**src/rtl/axis_packetizer.sv**
```systemverilog
// AXI4-Stream packetizer: frames a sample stream into tlast-delimited packets.
// Define AXIS_PACKETIZER_STS_EN to add the sts_data completed-packet counter.
module axis_packetizer #(
    parameter int AXIS_TDATA_WIDTH = 32,
    parameter int CNTR_WIDTH       = 16
) (
    input  logic                        aclk,
    input  logic                        areset,
    input  logic [CNTR_WIDTH-1:0]       cfg_data,
    input  logic                        cfg_enable,
    input  logic [AXIS_TDATA_WIDTH-1:0] s_axis_tdata,
    input  logic                        s_axis_tvalid,
    output logic                        s_axis_tready,
    output logic [AXIS_TDATA_WIDTH-1:0] m_axis_tdata,
    output logic                        m_axis_tvalid,
    input  logic                        m_axis_tready,
    output logic                        m_axis_tlast
`ifdef AXIS_PACKETIZER_STS_EN
    ,
    output logic [31:0]                 sts_data
`endif
);

    typedef enum logic [1:0] {
        IDLE  = 2'd0,
        RUN   = 2'd1,
        DRAIN = 2'd2
    } state_t;

    state_t                state;
    state_t                state_next;
    logic [CNTR_WIDTH-1:0] len;
    logic [CNTR_WIDTH-1:0] cnt;
    logic [CNTR_WIDTH-1:0] len_m1;
    logic                  out_free;
    logic                  accept;
    logic                  last_beat;
    logic                  cfg_ok;
    logic                  start;
    logic                  first_start;

    assign out_free = ~m_axis_tvalid | m_axis_tready;
    assign len_m1   = len - CNTR_WIDTH'(1);
    assign cfg_ok   = cfg_enable & (cfg_data != '0);

    always_ff @(posedge aclk) begin
        if (areset) begin
            state <= IDLE;
        end else begin
            state <= state_next;
        end
    end

    always_comb begin
        state_next = state;
        case (state)
            IDLE: begin
                if (cfg_ok) begin
                    state_next = RUN;
                end
            end
            RUN: begin
                if (last_beat) begin
                    if (!cfg_enable) begin
                        state_next = DRAIN;
                    end else if (cfg_data == '0) begin
                        state_next = IDLE;
                    end
                end
            end
            DRAIN: begin
                if (out_free) begin
                    state_next = IDLE;
                end
            end
            default: state_next = IDLE;
        endcase
    end

    always_comb begin
        s_axis_tready = (state == RUN) & out_free;
        accept        = s_axis_tvalid & s_axis_tready;
        last_beat     = accept & (cnt == len_m1);
        first_start   = (state == IDLE) & cfg_ok;
        // back-to-back packets re-latch the length on the tlast beat
        start         = first_start | (last_beat & cfg_ok);
    end

    always_ff @(posedge aclk) begin
        if (areset) begin
            len           <= '0;
            cnt           <= '0;
            m_axis_tdata  <= '0;
            m_axis_tvalid <= 1'b0;
            m_axis_tlast  <= 1'b0;
        end else begin
            if (start) begin
                len <= cfg_data;
            end
            if (first_start) begin
                cnt <= '0;
            end else if (accept) begin
                cnt <= last_beat ? '0 : cnt + CNTR_WIDTH'(1);
            end
            if (out_free) begin
                m_axis_tvalid <= accept;
                m_axis_tlast  <= last_beat;
                if (accept) begin
                    m_axis_tdata <= s_axis_tdata;
                end
            end
        end
    end

`ifdef AXIS_PACKETIZER_STS_EN
    always_ff @(posedge aclk) begin
        if (areset) begin
            sts_data <= '0;
        end else if (m_axis_tvalid & m_axis_tready & m_axis_tlast) begin
            sts_data <= sts_data + 32'd1;
        end
    end
`endif

endmodule

```
**config.mk**
```make
export PLATFORM = asap7
export DESIGN_NAME = axis_packetizer
export DESIGN_NICKNAME = d
export VERILOG_FILES = /design/src/rtl/axis_packetizer.sv
export SDC_FILE = /design/constraint.sdc
export NUM_CORES = 1
export LEC_CHECK = 0
export BUFFER_PORTS_ARGS = -buffer_cell BUFx2_ASAP7_75t_R
export CAP_MARGIN = 20
export CORE_ASPECT_RATIO = 0.5
export CORE_MARGIN = 1
export CORE_UTILIZATION = 50
export CORNER = TC
export CTS_BUF_LIST = BUFx4_ASAP7_75t_R BUFx8_ASAP7_75t_R BUFx16f_ASAP7_75t_R
export DETAILED_ROUTE_END_ITERATION = 10
export GPL_TIMING_DRIVEN = 0
export PLACE_DENSITY_LB_ADDON = 0.1
export SYNTH_ARGS = -nofsm -noshare
export SYNTH_HDL_FRONTEND = slang
export SYNTH_SLANG_ARGS = --single-unit
```
**constraint.sdc**
```tcl
# times in ps, capacitances in fF
create_clock -name aclk -period 420 [get_ports aclk]
set_input_delay 21 -clock aclk [delete_from_list [all_inputs] [get_ports aclk]]
set_output_delay 21 -clock aclk [all_outputs]
set_load 5 [all_outputs]
```
**asap7_excerpts/config.mk**
```make
# From asap7/config.mk (excerpt)
# The design's config.mk overrides what is set with ?=.
export DONT_USE_CELLS          = *x1p*_ASAP7* *xp*_ASAP7*
export DONT_USE_CELLS          += SDF* ICG*
export IO_PLACER_H             ?= M4
export IO_PLACER_V             ?= M5
export MIN_ROUTING_LAYER       ?= M2
export MIN_CLK_ROUTING_LAYER   ?= M4
export MAX_ROUTING_LAYER       ?= M7
```
**asap7_excerpts/tech.lef**
```lef
# From asap7/lef/asap7_tech_1x_201209.lef (excerpt)
LAYER M1
  TYPE ROUTING ;
  DIRECTION VERTICAL ;
  PITCH 0.036 ;
  WIDTH 0.018 ;
END M1
LAYER M2
  TYPE ROUTING ;
  DIRECTION HORIZONTAL ;
  WIDTH 0.018 ;
  PITCH 0.045 0.036 ;
END M2
LAYER M3
  TYPE ROUTING ;
  DIRECTION VERTICAL ;
  PITCH 0.036 ;
  WIDTH 0.018 ;
END M3
LAYER M4
  TYPE ROUTING ;
  DIRECTION HORIZONTAL ;
  PITCH 0.048 ;
  WIDTH 0.024 ;
END M4
LAYER M5
  TYPE ROUTING ;
  DIRECTION VERTICAL ;
  PITCH 0.048 ;
  WIDTH 0.024 ;
END M5
LAYER M6
  TYPE ROUTING ;
  DIRECTION HORIZONTAL ;
  PITCH 0.064 ;
  WIDTH 0.032 ;
END M6
LAYER M7
  TYPE ROUTING ;
  DIRECTION VERTICAL ;
  PITCH 0.064 ;
  WIDTH 0.032 ;
  TYPE ROUTING ;
  DIRECTION VERTICAL ;
END M7
# From asap7/lef/asap7sc7p5t_28_R_1x_220121a.lef (excerpt)
SITE asap7sc7p5t
  CLASS CORE ;
  SIZE 0.054 BY 0.270 ;
END asap7sc7p5t
```
**asap7_excerpts/setRC.tcl**
```tcl
# From asap7/setRC.tcl (excerpt)
# kohm/um and fF/um, for estimates until the routed wires are extracted.
set_layer_rc -layer M2 -resistance 4.62311E-02 -capacitance 1.84542E-01
set_layer_rc -layer M3 -resistance 3.63251E-02 -capacitance 1.53955E-01
set_layer_rc -layer M4 -resistance 2.03083E-02 -capacitance 1.89434E-01
set_layer_rc -layer M5 -resistance 1.93005E-02 -capacitance 1.71593E-01
set_layer_rc -layer M6 -resistance 1.18619E-02 -capacitance 1.76146E-01
set_layer_rc -layer M7 -resistance 1.25311E-02 -capacitance 1.47030E-01
set_wire_rc -signal -resistance 3.23151E-02 -capacitance 1.73323E-01
set_wire_rc -clock -resistance 5.13971E-02 -capacitance 1.44549E-01
```
**asap7_excerpts/cells.lib**
```liberty
/* An excerpt, not the whole library; the values are those that the flow read. Cells: for some kinds
   of gate, the type with the most instances after synthesis (run 1). It also covers part of the
   worst setup path after layout (run 1). Delay tables are given for some arcs of that path, cut to
   the rows and columns near its slews and loads. Of an arc's conditions, only those that set its
   delay on the path are kept. All files have the units and conditions of the first. Everything else
   is left out. */
/* asap7/lib/NLDM/asap7sc7p5t_AO_RVT_TT_nldm_211120.lib.gz */
library (asap7sc7p5t_AO_RVT_TT_nldm_211120) {
  delay_model : table_lookup;
  capacitive_load_unit (1,ff);
  leakage_power_unit : "1pW";
  time_unit : "1ps";
  voltage_unit : "1V";
  input_threshold_pct_fall : 50;
  input_threshold_pct_rise : 50;
  nom_temperature : 25;
  nom_voltage : 0.7;
  output_threshold_pct_fall : 50;
  output_threshold_pct_rise : 50;
  slew_lower_threshold_pct_fall : 10;
  slew_lower_threshold_pct_rise : 10;
  slew_upper_threshold_pct_fall : 90;
  slew_upper_threshold_pct_rise : 90;
  operating_conditions (PVT_0P7V_25C) {
    process : 1;
    temperature : 25;
    voltage : 0.7;
  }
  cell (AO21x1_ASAP7_75t_R) {
    area : 0.08748;
    leakage_power () {
      value : 121.333;
    }
    pin (Y) {
      direction : output;
      function : "(A1 * A2) + (B)";
    }
    pin (A1) {
      direction : input;
      capacitance : 0.556025;
      rise_capacitance : 0.556025;
      fall_capacitance : 0.547479;
    }
    pin (A2) {
      direction : input;
      capacitance : 0.57002;
      rise_capacitance : 0.57002;
      fall_capacitance : 0.56961;
    }
    pin (B) {
      direction : input;
      capacitance : 0.570737;
      rise_capacitance : 0.56451;
      fall_capacitance : 0.570737;
    }
  }
}
/* asap7/lib/NLDM/asap7sc7p5t_INVBUF_RVT_TT_nldm_220122.lib.gz */
library (asap7sc7p5t_INVBUF_RVT_TT_nldm_211120) {
  lu_table_template (delay_template_7x7_x1) {
    variable_1 : input_net_transition;
    variable_2 : total_output_net_capacitance;
  }
  cell (BUFx3_ASAP7_75t_R) {
    area : 0.08748;
    pin (Y) {
      direction : output;
      function : "A";
      timing () {
        related_pin : "A";
        timing_sense : positive_unate;
        timing_type : combinational;
        cell_rise (delay_template_7x7_x1) {
          index_1 ("20, 40, 80");
          index_2 ("5.76, 11.52");
          values ( \
            "26.961, 34.7612", \
            "32.3295, 40.228", \
            "39.5581, 47.4627" \
          );
        }
      }
    }
    pin (A) {
      direction : input;
      capacitance : 0.62959;
      rise_capacitance : 0.62959;
      fall_capacitance : 0.629566;
    }
  }
  cell (INVx1_ASAP7_75t_R) {
    area : 0.04374;
    leakage_power () {
      value : 51.1588;
    }
    pin (Y) {
      direction : output;
      function : "!A";
    }
    pin (A) {
      direction : input;
      capacitance : 0.619928;
      rise_capacitance : 0.619928;
      fall_capacitance : 0.619647;
    }
  }
}
/* asap7/lib/NLDM/asap7sc7p5t_OA_RVT_TT_nldm_211120.lib.gz */
library (asap7sc7p5t_OA_RVT_TT_nldm_211120) {
  lu_table_template (delay_template_7x7_x1) {
    variable_1 : input_net_transition;
    variable_2 : total_output_net_capacitance;
  }
  cell (OA211x2_ASAP7_75t_R) {
    area : 0.11664;
    pin (Y) {
      direction : output;
      function : "(A1 * B * C) + (A2 * B * C)";
      timing () {
        related_pin : "B";
        timing_sense : positive_unate;
        timing_type : combinational;
        when : "(A1 * A2 * C)";
        cell_fall (delay_template_7x7_x1) {
          index_1 ("5, 10, 20");
          index_2 ("1.44, 2.88, 5.76");
          values ( \
            "35.09, 39.0991, 45.5272", \
            "36.8354, 40.8781, 47.2683", \
            "40.1358, 44.159, 50.5925" \
          );
        }
      }
    }
    pin (A1) {
      direction : input;
      capacitance : 0.488092;
      rise_capacitance : 0.483123;
      fall_capacitance : 0.488092;
    }
    pin (A2) {
      direction : input;
      capacitance : 0.516908;
      rise_capacitance : 0.516651;
      fall_capacitance : 0.516908;
    }
    pin (B) {
      direction : input;
      capacitance : 0.393812;
      rise_capacitance : 0.393812;
      fall_capacitance : 0.387549;
    }
    pin (C) {
      direction : input;
      capacitance : 0.404454;
      rise_capacitance : 0.404454;
      fall_capacitance : 0.395856;
    }
  }
}
/* asap7/lib/NLDM/asap7sc7p5t_SEQ_RVT_TT_nldm_220123.lib */
library (asap7sc7p5t_SEQ_RVT_TT_nldm_220123) {
  cell (DFFHQNx1_ASAP7_75t_R) {
    area : 0.2916;
    leakage_power () {
      value : 229.737;
    }
    pin (QN) {
      direction : output;
      function : "IQN";
    }
    pin (CLK) {
      direction : input;
      capacitance : 0.474736;
      rise_capacitance : 0.474467;
      fall_capacitance : 0.474736;
    }
    pin (D) {
      direction : input;
      capacitance : 0.558822;
      rise_capacitance : 0.558822;
      fall_capacitance : 0.555706;
    }
    ff (IQN,IQNN) {
      clocked_on : "CLK";
      next_state : "!D";
    }
  }
}
/* asap7/lib/NLDM/asap7sc7p5t_SIMPLE_RVT_TT_nldm_211120.lib.gz */
library (asap7sc7p5t_SIMPLE_RVT_TT_nldm_211120) {
  lu_table_template (delay_template_7x7_x1) {
    variable_1 : input_net_transition;
    variable_2 : total_output_net_capacitance;
  }
  cell (AND3x1_ASAP7_75t_R) {
    area : 0.08748;
    pin (Y) {
      direction : output;
      function : "(A * B * C)";
      timing () {
        related_pin : "C";
        timing_sense : positive_unate;
        timing_type : combinational;
        cell_fall (delay_template_7x7_x1) {
          index_1 ("10, 20, 40");
          index_2 ("2.88, 5.76");
          values ( \
            "24.6789, 34.1354", \
            "28.1149, 37.596", \
            "33.8401, 43.3522" \
          );
        }
      }
    }
    pin (A) {
      direction : input;
      capacitance : 0.589755;
      rise_capacitance : 0.589102;
      fall_capacitance : 0.589755;
    }
    pin (B) {
      direction : input;
      capacitance : 0.553015;
      rise_capacitance : 0.553015;
      fall_capacitance : 0.541101;
    }
    pin (C) {
      direction : input;
      capacitance : 0.55229;
      rise_capacitance : 0.55229;
      fall_capacitance : 0.539277;
    }
  }
  cell (XNOR2x2_ASAP7_75t_R) {
    area : 0.16038;
    pin (Y) {
      direction : output;
      function : "(A * B) + (!A * !B)";
      timing () {
        related_pin : "B";
        timing_sense : negative_unate;
        timing_type : combinational;
        when : "!A";
        cell_fall (delay_template_7x7_x1) {
          index_1 ("20, 40");
          index_2 ("1.44, 2.88");
          values ( \
            "38.2382, 41.883", \
            "42.1618, 45.8018" \
          );
        }
      }
    }
    pin (A) {
      direction : input;
      capacitance : 0.972655;
      rise_capacitance : 0.968393;
      fall_capacitance : 0.972655;
    }
    pin (B) {
      direction : input;
      capacitance : 0.940348;
      rise_capacitance : 0.940348;
      fall_capacitance : 0.83577;
    }
  }
}
```
Use of the excerpt's cells after synthesis (run 1)
- cells by type (library cell ; number ; total area (um2)):
    DFFHQNx1 ; 68 ; 19.829
    INVx1 ; 53 ; 2.318
    AO21x1 ; 52 ; 4.549
    OA211x2 ; 47 ; 5.482
    AND3x1 ; 21 ; 1.837
    XNOR2x2 ; 14 ; 2.245
    BUFx3 ; 1 ; 0.087
    other types (24) ; 123 ; 13.239
    total ; 379 ; 49.587

Worst setup path after layout (run 1), arc by arc
Loads are pin plus wire capacitance. Wire resistance can move a delay away from a plain table lookup.
- kind: reg2reg
- launch clock arrival: 62.7 ps
- arcs (library cell ; arc ; transitions ; wire delay to the input (ps) ; input transition (ps) ; fanout ; load capacitance (fF) ; cell delay (ps) ; output arrival (ps)):
    DFFHQNx1 ; CLK->QN ; rise->rise ; 0.0 ; 22.9 ; 7 ; 6.20 ; 79.9 ; 142.6
    AND5x1 ; B->Y ; rise->rise ; 1.0 ; 66.5 ; 2 ; 2.02 ; 54.4 ; 198.0
    AND5x1 ; D->Y ; rise->rise ; 0.1 ; 28.1 ; 1 ; 1.31 ; 46.1 ; 244.2
    XNOR2x2 ; B->Y ; rise->fall ; 0.2 ; 21.7 ; 1 ; 0.60 ; 36.4 ; 280.8
    OA211x2 ; B->Y ; fall->fall ; 0.1 ; 9.0 ; 2 ; 1.64 ; 37.0 ; 317.9
    AND3x1 ; C->Y ; fall->fall ; 0.3 ; 16.2 ; 4 ; 3.98 ; 30.2 ; 348.4
    NOR3x1 ; B->Y ; fall->rise ; 0.4 ; 31.3 ; 7 ; 6.53 ; 40.9 ; 389.6
    BUFx3 ; A->Y ; rise->rise ; 1.5 ; 67.9 ; 10 ; 6.58 ; 38.2 ; 429.3
    AND3x1 ; A->Y ; rise->rise ; 1.1 ; 25.6 ; 1 ; 0.73 ; 27.5 ; 457.9
- arrival time: 457.9 ps
- data required time: 470.7 ps
- slack: 12.7 ps

==> results.json, run 1 <==
{
  "status": "finished, final reports clean",
  "worstMarginPinSlew_ps": 67.87,
  "maxSlewViolCount": 0,
  "rows": 25,
  "ys_warn_count": 1,
  "power_density_mw_per_mm2": 7091,
  "clk_latency_ps": 63,
  "wl_m2_um": 451,
  "avgSynthCellArea_um2": 0.1308,
  "nets": 581,
  "worstPathMaxFanout": 10,
  "wl_um": 1096,
  "synth_area_leaders": "DFFHQNx1 (40%), OA211x2 (11%), AO21x1 (9.2%), INVx1 (4.7%), XNOR2x2 (4.5%)",
  "power_frac_comb": 0.253,
  "slew-limit-headroom": 0.7879,
  "cts_tree": "built",
  "synth_area_leader_cell": "DFFHQNx1",
  "synth_top_area_frac": 0.3999,
  "dpl.hpwl_um": 811.9,
  "ir_drop_mv": 2.346,
  "synth-seq-area-share": 0.3999,
  "dr_wl_m4_um": 99,
  "fin_setup_tns_ps": 0,
  "end_kind": "flip-flop",
  "grt_max_degree": 13,
  "hold_path.class": "in2reg",
  "drive_above_1_share": 0.5122,
  "hold_viol_final": 0,
  "dr.pass1.iters": 4,
  "rsz0062_at_grt": "no",
  "die_area_um2": 145.4,
  "period_needed_ps": 407.3,
  "seqPwrFrac": 0.474,
  "clockBufferDepth": 2,
  "finClkSkew_ps": 4.180,
  "syn_nets": 432,
  "whs_ps": 4.425,
  "p_sw_mw": 0.1320,
  "synthArstFlopShare": 0,
  "hold_start": "s_axis_tdata[28]",
  "ioPinCount": 88,
  "maxCapViolCount": 0,
  "max_freq_ghz": 2.455,
  "m3_length_um": 493,
  "startpoint": "len[8]$_SDFFE_PP0P_",
  "gp_congestion": 0.5819,
  "postSynthCellCount": 379,
  "cp-endpoint": "cnt[6]$_SDFFE_PP0P_",
  "start_util": 0.5232,
  "antenna_left": 0,
  "worstPathRequired_ps": 471,
  "postCtsSetupBuffers": 0,
  "grt_pass1_wl_um": 1748,
  "startpoint_type": "flip-flop",
  "clk_pin_slew_worst_paths_ps": 24,
  "ys_top_cells_by_count": "DFFHQNx1 (68), INVx1 (53), AO21x1 (52)",
  "setup_viol": 0,
  "cts.sink_count": 68,
  "via_per_inst": 7.099,
  "h-tree-depth": 3,
  "core_um2": 94.77,
  "area_growth_pct": 26.29,
  "num_vias": 4139,
  "grtUsageTotal": 0.09361,
  "drc_errors": 0,
  "p_clk_frac": 0.272,
  "fin_crit_sh": 0.9697,
  "cp.arrival_ps": 458,
  "wl_per_cell_um": 1.880,
  "synth_cell_types": 31,
  "r2r_start": "len[8]$_SDFFE_PP0P_",
  "cts_root_buf": "BUFx4",
  "ys_seq_elements": 68,
  "criticalPathCategory": "reg2reg",
  "io_buffer_count": 85,
  "die_y_um": 9.042,
  "p_leak_nw": 55.92,
  "die_width_um": 16.08,
  "syn-cell-area_um2": 49.59,
  "r2r_slack_ps": 13,
  "worstRegToRegCells": 8,
  "drtIter0Drc": 76,
  "synth_flop_cell": "DFFHQNx1",
  "antenna_cells": 0,
  "p_int_mw": 0.3121,
  "overflow": 0,
  "timing.rr.end": "cnt[6]$_SDFFE_PP0P_",
  "synth_most_common_cell": "DFFHQNx1",
  "grt_pass1_vias": 3784,
  "cts_inserted_buffers": 9,
  "swShare": 0.2972
}
-- layout make-up --
class                           instances  area [µm²]
Timing Repair Buffer                  138       10.06
Tap cell                               50       1.458
Fill cell                             473       32.15
Multi-Input combinational cell        234       25.24
Clock inverter                          6      0.4811
Inverter                               53       2.318
Clock buffer                           10       1.021
Buffer                                 24       2.202
Sequential cell                        68       19.84
-- per-layer routing --
layer / GRT usage / vias to the layer above
M1: - / 1626
M2: 0.2090 / 2197
M3: 0.1829 / 252
M4: 0.03383 / 62
M5: 0.02858 / 2
M6: 0 / 0
M7: 0 / -
-- cell families (layout without fill, tap and decap cells) --
logic type / count (synthesis) / after routing / share of synthesized area
AO/OA/AOI/OAI: 112 / 112 / 0.2367
AND/OR/NAND/NOR: 95 / 95 / 0.1849
buffers and inverters: 77 / 231 / 0.09115
flip-flops: 68 / 68 / 0.3999
XOR/XNOR: 27 / 27 / 0.08733
-- worst max-delay path: stages, from the launching register on --
cell and delay [ps]:
DFFHQNx1 80, AND5x1 54, AND5x1 46, XNOR2x2 36
OA211x2 37, AND3x1 30, NOR3x1 41, BUFx3 38
AND3x1 27
-- placed cells by master, fill, tap and decap left out, drive strengths merged --
cell type and count:
AOI211 3, OA21 1, XNOR2 14, NAND2 14, AO32 3, AND3 21
OR5 6, NOR3 1, DFFHQN 68, BUF 172, AND5 5, AND4 13
AO21 52, XOR2 13, NAND3 2, OAI21 3, OA211 47, INV 59
AO221 1, NOR2 8, OR4 3, AND2 8, OR3 6, AOI21 2
OR2 8
-- state kept, by name, summed over array words and instances, names as in the netlist --
| name | flops |
|---|---|
| m_axis_tvalid | 1 |
| m_axis_tdata | 32 |
| state | 2 |
| len | 16 |
| cnt | 16 |
| m_axis_tlast | 1 |
-- worst min path at each step --
stage	end	slack, ps	cells past startpoint
floorplan	m_axis_tvalid$_SDFFE_PP0P_	38	2
global placement	m_axis_tvalid$_SDFFE_PP0P_	48	2
detailed placement	m_axis_tvalid$_SDFFE_PP0P_	49	2
CTS	m_axis_tvalid$_SDFFE_PP0P_	3	4
global route	m_axis_tdata[5]$_SDFFE_PP0P_	0.4	3
finish	m_axis_tdata[28]$_SDFFE_PP0P_	4	3
-- per-stage QoR --
step                      cell area [µm²]  setup slack [ps]  utilization  std cells  power (mW)
after floorplan                     49.59             44.08            -        379      0.2980
after global placement              57.24             15.40       0.6040        514      0.3200
after detailed placement            57.24             14.59       0.6040        514      0.3215
after CTS                           62.53             13.26       0.6598        582      0.4452
after global routing                62.62            0.9341       0.6608        583      0.4567
final                               62.62             12.73       0.6608        583      0.4441
-- power groups by stage --
stage          registers (mW)  clock network [mW]  logic (mW)
2_1_floorplan           0.217                   0      0.0809
6_report                0.211               0.121       0.113
4_1_cts                 0.210               0.123       0.112
5_1_grt                 0.211               0.129       0.117
3_3_place_gp            0.218                   0       0.102
3_5_place_dp            0.218                   0       0.103
-- timing repair --
item,in CTS,in global routing
resized for setup,0,1
hold endpoints to repair,50,1
hold buffers,52,1
setup endpoints to repair,0,1
No activity file was read; power rests on OpenSTA's default activity.
==> run 2: changes to the inputs <==
--- a/config.mk
+++ b/config.mk
@@ -5,6 +5,7 @@
 export SDC_FILE = /design/constraint.sdc
 export NUM_CORES = 1
 export LEC_CHECK = 0
+export ABC_AREA = 1
 export BUFFER_PORTS_ARGS = -buffer_cell BUFx2_ASAP7_75t_R
 export CAP_MARGIN = 20
 export CORE_ASPECT_RATIO = 0.5
@@ -14,7 +15,7 @@
 export CTS_BUF_LIST = BUFx4_ASAP7_75t_R BUFx8_ASAP7_75t_R BUFx16f_ASAP7_75t_R
 export DETAILED_ROUTE_END_ITERATION = 10
 export GPL_TIMING_DRIVEN = 0
-export PLACE_DENSITY_LB_ADDON = 0.1
+export PLACE_DENSITY = 0.71
 export SYNTH_ARGS = -nofsm -noshare
 export SYNTH_HDL_FRONTEND = slang
 export SYNTH_SLANG_ARGS = --single-unit
==> run 2 against run 1 <==
First-iteration DRC count is 32% lower. Clock skew is 0.73 ps higher. Largest cell class unchanged. Sequential share of layout area is 4.5 points lower. Routed wire length is 1.0% lower.
==> results.json, run 2 <==
{
  "hold_viol_final": 0,
  "nets": 677,
  "grtUsageTotal": 0.08240,
  "setup_viol": 0,
  "power_frac_comb": 0.274,
  "antenna_left": 0,
  "wl_m2_um": 519,
  "die_width_um": 17.29,
  "p_clk_frac": 0.299,
  "core_um2": 115.1,
  "ioPinCount": 88,
  "dr_wl_m4_um": 70,
  "drc_errors": 0,
  "ys_seq_elements": 68,
  "rsz0062_at_grt": "no",
  "worstPathMaxFanout": 10,
  "dr.pass1.iters": 2,
  "synth_cell_types": 31,
  "largest_reg_flops": 32,
  "wl_um": 1085,
  "cpMaxStageDelayCell": "DFFHQNx1",
  "synthArstFlopShare": 0,
  "seqPwrFrac": 0.428,
  "end_kind": "flip-flop",
  "highest_layer": "M5",
  "power_density_mw_per_mm2": 6629,
  "maxSlewViolCount": 0,
  "synth_area_leaders": "DFFHQNx1 (34%), OA21x2 (12%), OAI21x1 (9.0%), XOR2x2 (7.4%), NOR2x1 (6.6%)",
  "ys_warn_count": 1,
  "overflow": 0,
  "fillers": 608,
  "ys_top_cells_by_count": "INVx1 (73), DFFHQNx1 (68), OA21x2 (67)",
  "r2r_slack_ps": 22,
  "avgSynthCellArea_um2": 0.1267,
  "io_buffer_count": 87,
  "h-tree-depth": 3,
  "clk_pin_slew_worst_paths_ps": 25,
  "final_area_um2": 73.00,
  "crit_chain": "NAND2x2, NOR2x2, NAND2x2, NOR2x1, XOR2x2, NOR3x1, NAND2x1, NOR2x1, AOI21x1, BUFx6f, OAI21x1, AOI21x1",
  "timing.rr.end": "len[15]$_SDFFE_PP0P_",
  "p_int_mw": 0.3326,
  "crit_buf_inv": 1,
  "die_area_um2": 166.7,
  "swShare": 0.3126,
  "layout_common_cells": "BUFx2 (167), INVx1 (73), DFFHQNx1 (68)",
  "cts_inserted_buffers": 9,
  "cts_resized": 0,
  "ir_drop_mv": 2.126,
  "startpoint": "len[1]$_SDFFE_PP0P_",
  "p_sw_mw": 0.1513,
  "synth_most_common_cell": "INVx1",
  "fin_setup_tns_ps": 0,
  "syn-cell-area_um2": 58.42,
  "final_common_cell": "BUFx2",
  "area_growth_pct": 24.96,
  "m3_length_um": 459,
  "synth-seq-area-share": 0.3394,
  "drive_above_1_share": 0.4881,
  "synth_area_leader_cell": "DFFHQNx1",
  "worstRegToRegCells": 12,
  "worstPathRequired_ps": 469,
  "dpl.hpwl_um": 835.4,
  "wl_per_cell_um": 1.584,
  "startpoint_type": "flip-flop",
  "worstMarginPinSlew_ps": 87.84,
  "grt_pass1_wl_um": 1752,
  "clockBufferDepth": 2,
  "hold_path.class": "in2reg",
  "syn_nets": 514,
  "max_freq_ghz": 2.515,
  "rows": 28,
  "clk_latency_ps": 64,
  "gp_congestion": 0.5666,
  "grt_max_degree": 13,
  "cts.sink_count": 68,
  "critPathTopFamily": "simple AND/OR/NAND/NOR gates",
  "dpl-instance-area_um2": 66.40,
  "via_per_inst": 6.101,
  "start_util": 0.5075,
  "criticalPathCategory": "reg2reg",
  "die_y_um": 9.643,
  "num_vias": 4179,
  "cp.arrival_ps": 447,
  "synth_top_area_frac": 0.3394,
  "synth_flop_cell": "DFFHQNx1",
  "cts_tree": "built",
  "cpPeakStageDelay_ps": 74,
  "slew-limit-headroom": 0.7255,
  "cts_root_buf": "BUFx4",
  "drtIter0Drc": 52,
  "postSynthCellCount": 461,
  "p_leak_nw": 64.01,
  "antenna_cells": 0,
  "regMostFlops": "m_axis_tdata",
  "r2r_start": "len[1]$_SDFFE_PP0P_",
  "reg_top3": "m_axis_tdata: 32 flops, cnt: 16 flops, len: 16 flops",
  "cp-endpoint": "len[15]$_SDFFE_PP0P_",
  "fin_crit_sh": 0.9467,
  "status": "finished, final reports clean",
  "finClkSkew_ps": 4.913,
  "power.total_mw": 0.4839,
  "path_depth": 12,
  "period_needed_ps": 397.6,
  "maxCapViolCount": 0,
  "grt_pass1_vias": 3867
}
-- run 2: cell types whose count changed after synthesis, moves of 14 or more --
cell,previous run,this run
OA21x2,1,67
OA211x2,47,0
AO21x1,52,7
OAI21x1,3,45
NOR2x1,8,44
AOI21x1,2,23
INVx1,53,73
NAND2x1,13,31
AND3x1,21,4
XOR2x2,13,27
-- run 2: layout make-up --
type                    count  area (µm²)  area share
plain buffers              20       1.662     0.02277
clock buffers              12       1.516     0.02077
clock inverters             4      0.3499    0.004793
inverters                  74       3.251     0.04454
multi-input cells         299       33.68      0.4614
flip-flops and latches     68       19.83      0.2716
well taps                  56       1.633     0.02237
repair buffers            152       11.08      0.1518
-- run 2: metrics by stage --
stage               utilization  worst slack [ps]  instances  hold slack [ps]
finish                   0.6341             22.40        685            4.676
global route             0.6341             5.755        685            2.288
CTS                      0.6341             22.00        685            2.326
detailed placement       0.5767             23.12        604            44.34
global placement         0.5767             25.36        604            44.08
floorplan                     -             54.96        461            23.78
-- run 2: what timing repair did --
| action | in CTS | in global routing |
|---|---|---|
| hold buffers | 65 | 0 |
| setup buffers | 0 | 0 |
| hold endpoints to repair | 49 | 0 |
-- run 2: worst min path at each step --
| stage | startpoint | to | slack [ps] | cells after the start |
|---|---|---|---|---|
| after global routing | areset | len[11]$_SDFFE_PP0P_ | 2 | 3 |
| after global placement | cfg_data[5] | len[5]$_SDFFE_PP0P_ | 44 | 3 |
| final | areset | len[9]$_SDFFE_PP0P_ | 5 | 3 |
| after detailed placement | cfg_data[9] | len[9]$_SDFFE_PP0P_ | 44 | 3 |
| after floorplan | cfg_data[0] | len[0]$_SDFFE_PP0P_ | 24 | 2 |
| after CTS | areset | len[9]$_SDFFE_PP0P_ | 2 | 3 |
-- run 2: worst min-delay path, stage by stage --
cell	delay, ps
BUFx2	14
BUFx2	32
AOI21x1	13
-- run 2: cell families after synthesis --
logic type	synth area share
compound gates	0.2688
xor+xnor	0.09084
buf+inv	0.08410
flops	0.3394
simple gates	0.2169
-- run 2: power groups by stage --
stage,clock (mW),combinational (mW),sequential (mW)
5_1_grt,0.154,0.138,0.207
3_5_place_dp,0,0.122,0.215
4_1_cts,0.149,0.133,0.207
3_3_place_gp,0,0.122,0.215
6_report,0.145,0.132,0.207
2_1_floorplan,0,0.0995,0.214
-- run 2: layer usage --
| metal | GRT usage | vias up |
|---|---|---|
| M5 | 0.02263 | 0 |
| M4 | 0.02635 | 46 |
| M7 | 0 | - |
| M6 | 0 | 0 |
| M3 | 0.1485 | 163 |
| M1 | - | 1800 |
| M2 | 0.2037 | 2170 |
==> run 3: changes to the inputs <==
--- a/config.mk
+++ b/config.mk
@@ -10,12 +10,12 @@
 export CAP_MARGIN = 20
 export CORE_ASPECT_RATIO = 0.5
 export CORE_MARGIN = 1
-export CORE_UTILIZATION = 50
+export CORE_UTILIZATION = 29
 export CORNER = TC
 export CTS_BUF_LIST = BUFx4_ASAP7_75t_R BUFx8_ASAP7_75t_R BUFx16f_ASAP7_75t_R
 export DETAILED_ROUTE_END_ITERATION = 10
 export GPL_TIMING_DRIVEN = 0
-export PLACE_DENSITY = 0.71
+export PLACE_DENSITY = 0.46
 export SYNTH_ARGS = -nofsm -noshare
 export SYNTH_HDL_FRONTEND = slang
 export SYNTH_SLANG_ARGS = --single-unit
==> run 3 against run 2 <==
Worst setup slack lost 0.66 ps. Hold slack gained 0.33 ps. Routed wire length grew 15%. Global-route usage shrank 2.3 points. Largest cell class unchanged. Highest routed layer unchanged.
==> results.json, run 3 (synthesis gave the netlist of run 2 again) <==
{
  "cts_root_buf": "BUFx4",
  "fin_setup_tns_ps": 0,
  "cp.arrival_ps": 447,
  "die_width_um": 22.07,
  "period_needed_ps": 398.3,
  "rsz0062_at_grt": "no",
  "gp_congestion": 0.5171,
  "worstRegToRegCells": 12,
  "postCtsSetupBuffers": 0,
  "r2r_slack_ps": 22,
  "multi_input_area_um2": 33.68,
  "timing.rr.end": "len[2]$_SDFFE_PP0P_",
  "hold_path.class": "in2reg",
  "hold_viol_final": 0,
  "end_kind": "flip-flop",
  "fillers": 972,
  "wl_um": 1244,
  "slew-limit-headroom": 0.7297,
  "crit_chain": "NAND2x2, NOR2x2, NAND2x2, NOR2x1, XOR2x2, NOR3x1, NAND2x1, NOR2x1, AOI21x1, BUFx6f, OAI21x1, AOI21x1",
  "regMostFlops": "m_axis_tdata",
  "dr.pass1.iters": 2,
  "final_common_cell": "BUFx2",
  "h-tree-depth": 3,
  "overflow": 0,
  "whs_ps": 5.001,
  "via_per_inst": 5.919,
  "hold_end": "len[11]$_SDFFE_PP0P_",
  "startpoint_type": "flip-flop",
  "start_util": 0.3000,
  "reg_top3": "m_axis_tdata: 32 flops, cnt: 16 flops, len: 16 flops",
  "antenna_cells": 0,
  "setup_viol": 0,
  "criticalPathCategory": "reg2reg",
  "drc_errors": 0,
  "ctsHoldBuffers": 65,
  "largest_reg_flops": 32,
  "io_buffer_count": 87,
  "cts_tree": "built",
  "clk_latency_ps": 64,
  "fin_crit_sh": 0.9483,
  "finClkSkew_ps": 4.640,
  "startpoint": "len[1]$_SDFFE_PP0P_",
  "dpl.hpwl_um": 975.4,
  "clockBufferDepth": 2,
  "cpPeakStageDelay_ps": 73,
  "die_area_um2": 265.7,
  "clk_pin_slew_worst_paths_ps": 23,
  "whs_path_depth": 3,
  "ir_drop_mv": 1.774,
  "antenna_left": 0,
  "maxSlewViolCount": 0,
  "hold_start": "areset",
  "cts_resized": 0,
  "grt_pass1_vias": 4007,
  "worstMarginPinSlew_ps": 86.49,
  "max_freq_ghz": 2.511,
  "seqCellArea_um2": 19.83,
  "grt_max_degree": 12,
  "status": "finished, final reports clean",
  "rows": 36,
  "cts.sink_count": 68,
  "power_density_mw_per_mm2": 6773,
  "worstPathMaxFanout": 10,
  "die_y_um": 12.04,
  "worstPathRequired_ps": 469,
  "cts_inserted_buffers": 9,
  "cpMaxStageDelayCell": "DFFHQNx1",
  "r2r_start": "len[1]$_SDFFE_PP0P_",
  "grtUsageTotal": 0.05976,
  "num_vias": 4143,
  "wl_per_cell_um": 1.777,
  "ioPinCount": 88,
  "drive_above_1_share": 0.4873,
  "grt_pass1_wl_um": 2015,
  "core_um2": 194.7,
  "drtIter0Drc": 28,
  "nets": 677,
  "layout_common_cells": "BUFx2 (167), INVx1 (73), DFFHQNx1 (68)",
  "p_leak_nw": 64.34,
  "maxCapViolCount": 0,
  "area_growth_pct": 26.03
}
[run 3: how the worst max path moves through the flow]
stage | to | depth (start not counted)
6_report | len[2]$_SDFFE_PP0P_ | 12
5_1_grt | len[3]$_SDFFE_PP0P_ | 12
4_1_cts | len[2]$_SDFFE_PP0P_ | 12
3_5_place_dp | len[0]$_SDFFE_PP0P_ | 12
3_3_place_gp | len[0]$_SDFFE_PP0P_ | 12
2_1_floorplan | len[14]$_SDFFE_PP0P_ | 12
[run 3: metal layers]
metal	share of wire	routed length, µm	GRT usage	up-vias
M7	0	0	0	-
M6	0	0	0	0
M5	0.037	46	0.01777	0
M4	0.064	80	0.02397	52
M3	0.41	507	0.1012	151
M2	0.49	609	0.1515	2141
M1	-	-	-	1799
[run 3: cell type report]
class,count,share of cell area
Sequential cell,68,0.2693
Timing Repair Buffer,152,0.1505
Tap cell,72,0.02851
Buffer,20,0.02257
Clock inverter,2,0.001584
Clock buffer,13,0.02594
Multi-Input combinational cell,299,0.4574
Inverter,74,0.04416
[run 3: metrics by stage]
| stage | power [mW] | worst slack, ps | cell area, µm² | std cells | utilization |
|---|---|---|---|---|---|
| 2_1_floorplan | 0.3140 | 54.96 | 58.42 | 461 | - |
| 3_3_place_gp | 0.3389 | 19.86 | 66.86 | 620 | 0.3434 |
| 3_5_place_dp | 0.3391 | 20.76 | 66.86 | 620 | 0.3434 |
| 4_1_cts | 0.5046 | 19.68 | 73.63 | 700 | 0.3781 |
| 5_1_grt | 0.5174 | 3.104 | 73.63 | 700 | 0.3781 |
| 6_report | 0.4987 | 21.73 | 73.63 | 700 | 0.3781 |
[run 3: power breakdown]
group | switching [mW] | total [mW] | internal (mW)
registers | 0.00547 | 0.207 | 0.202
clock network | 0.0713 | 0.159 | 0.0875
logic | 0.0730 | 0.133 | 0.0597
total | 0.150 | 0.499 | 0.349
[run 3: worst max-delay path, delay by kind of cell, from the launching register on]
kind / cells / cell delay (ps)
buf+inv: 1 / 37
compound gates: 3 / 69
flops: 1 / 73
xor+xnor: 1 / 39
simple gates: 7 / 157
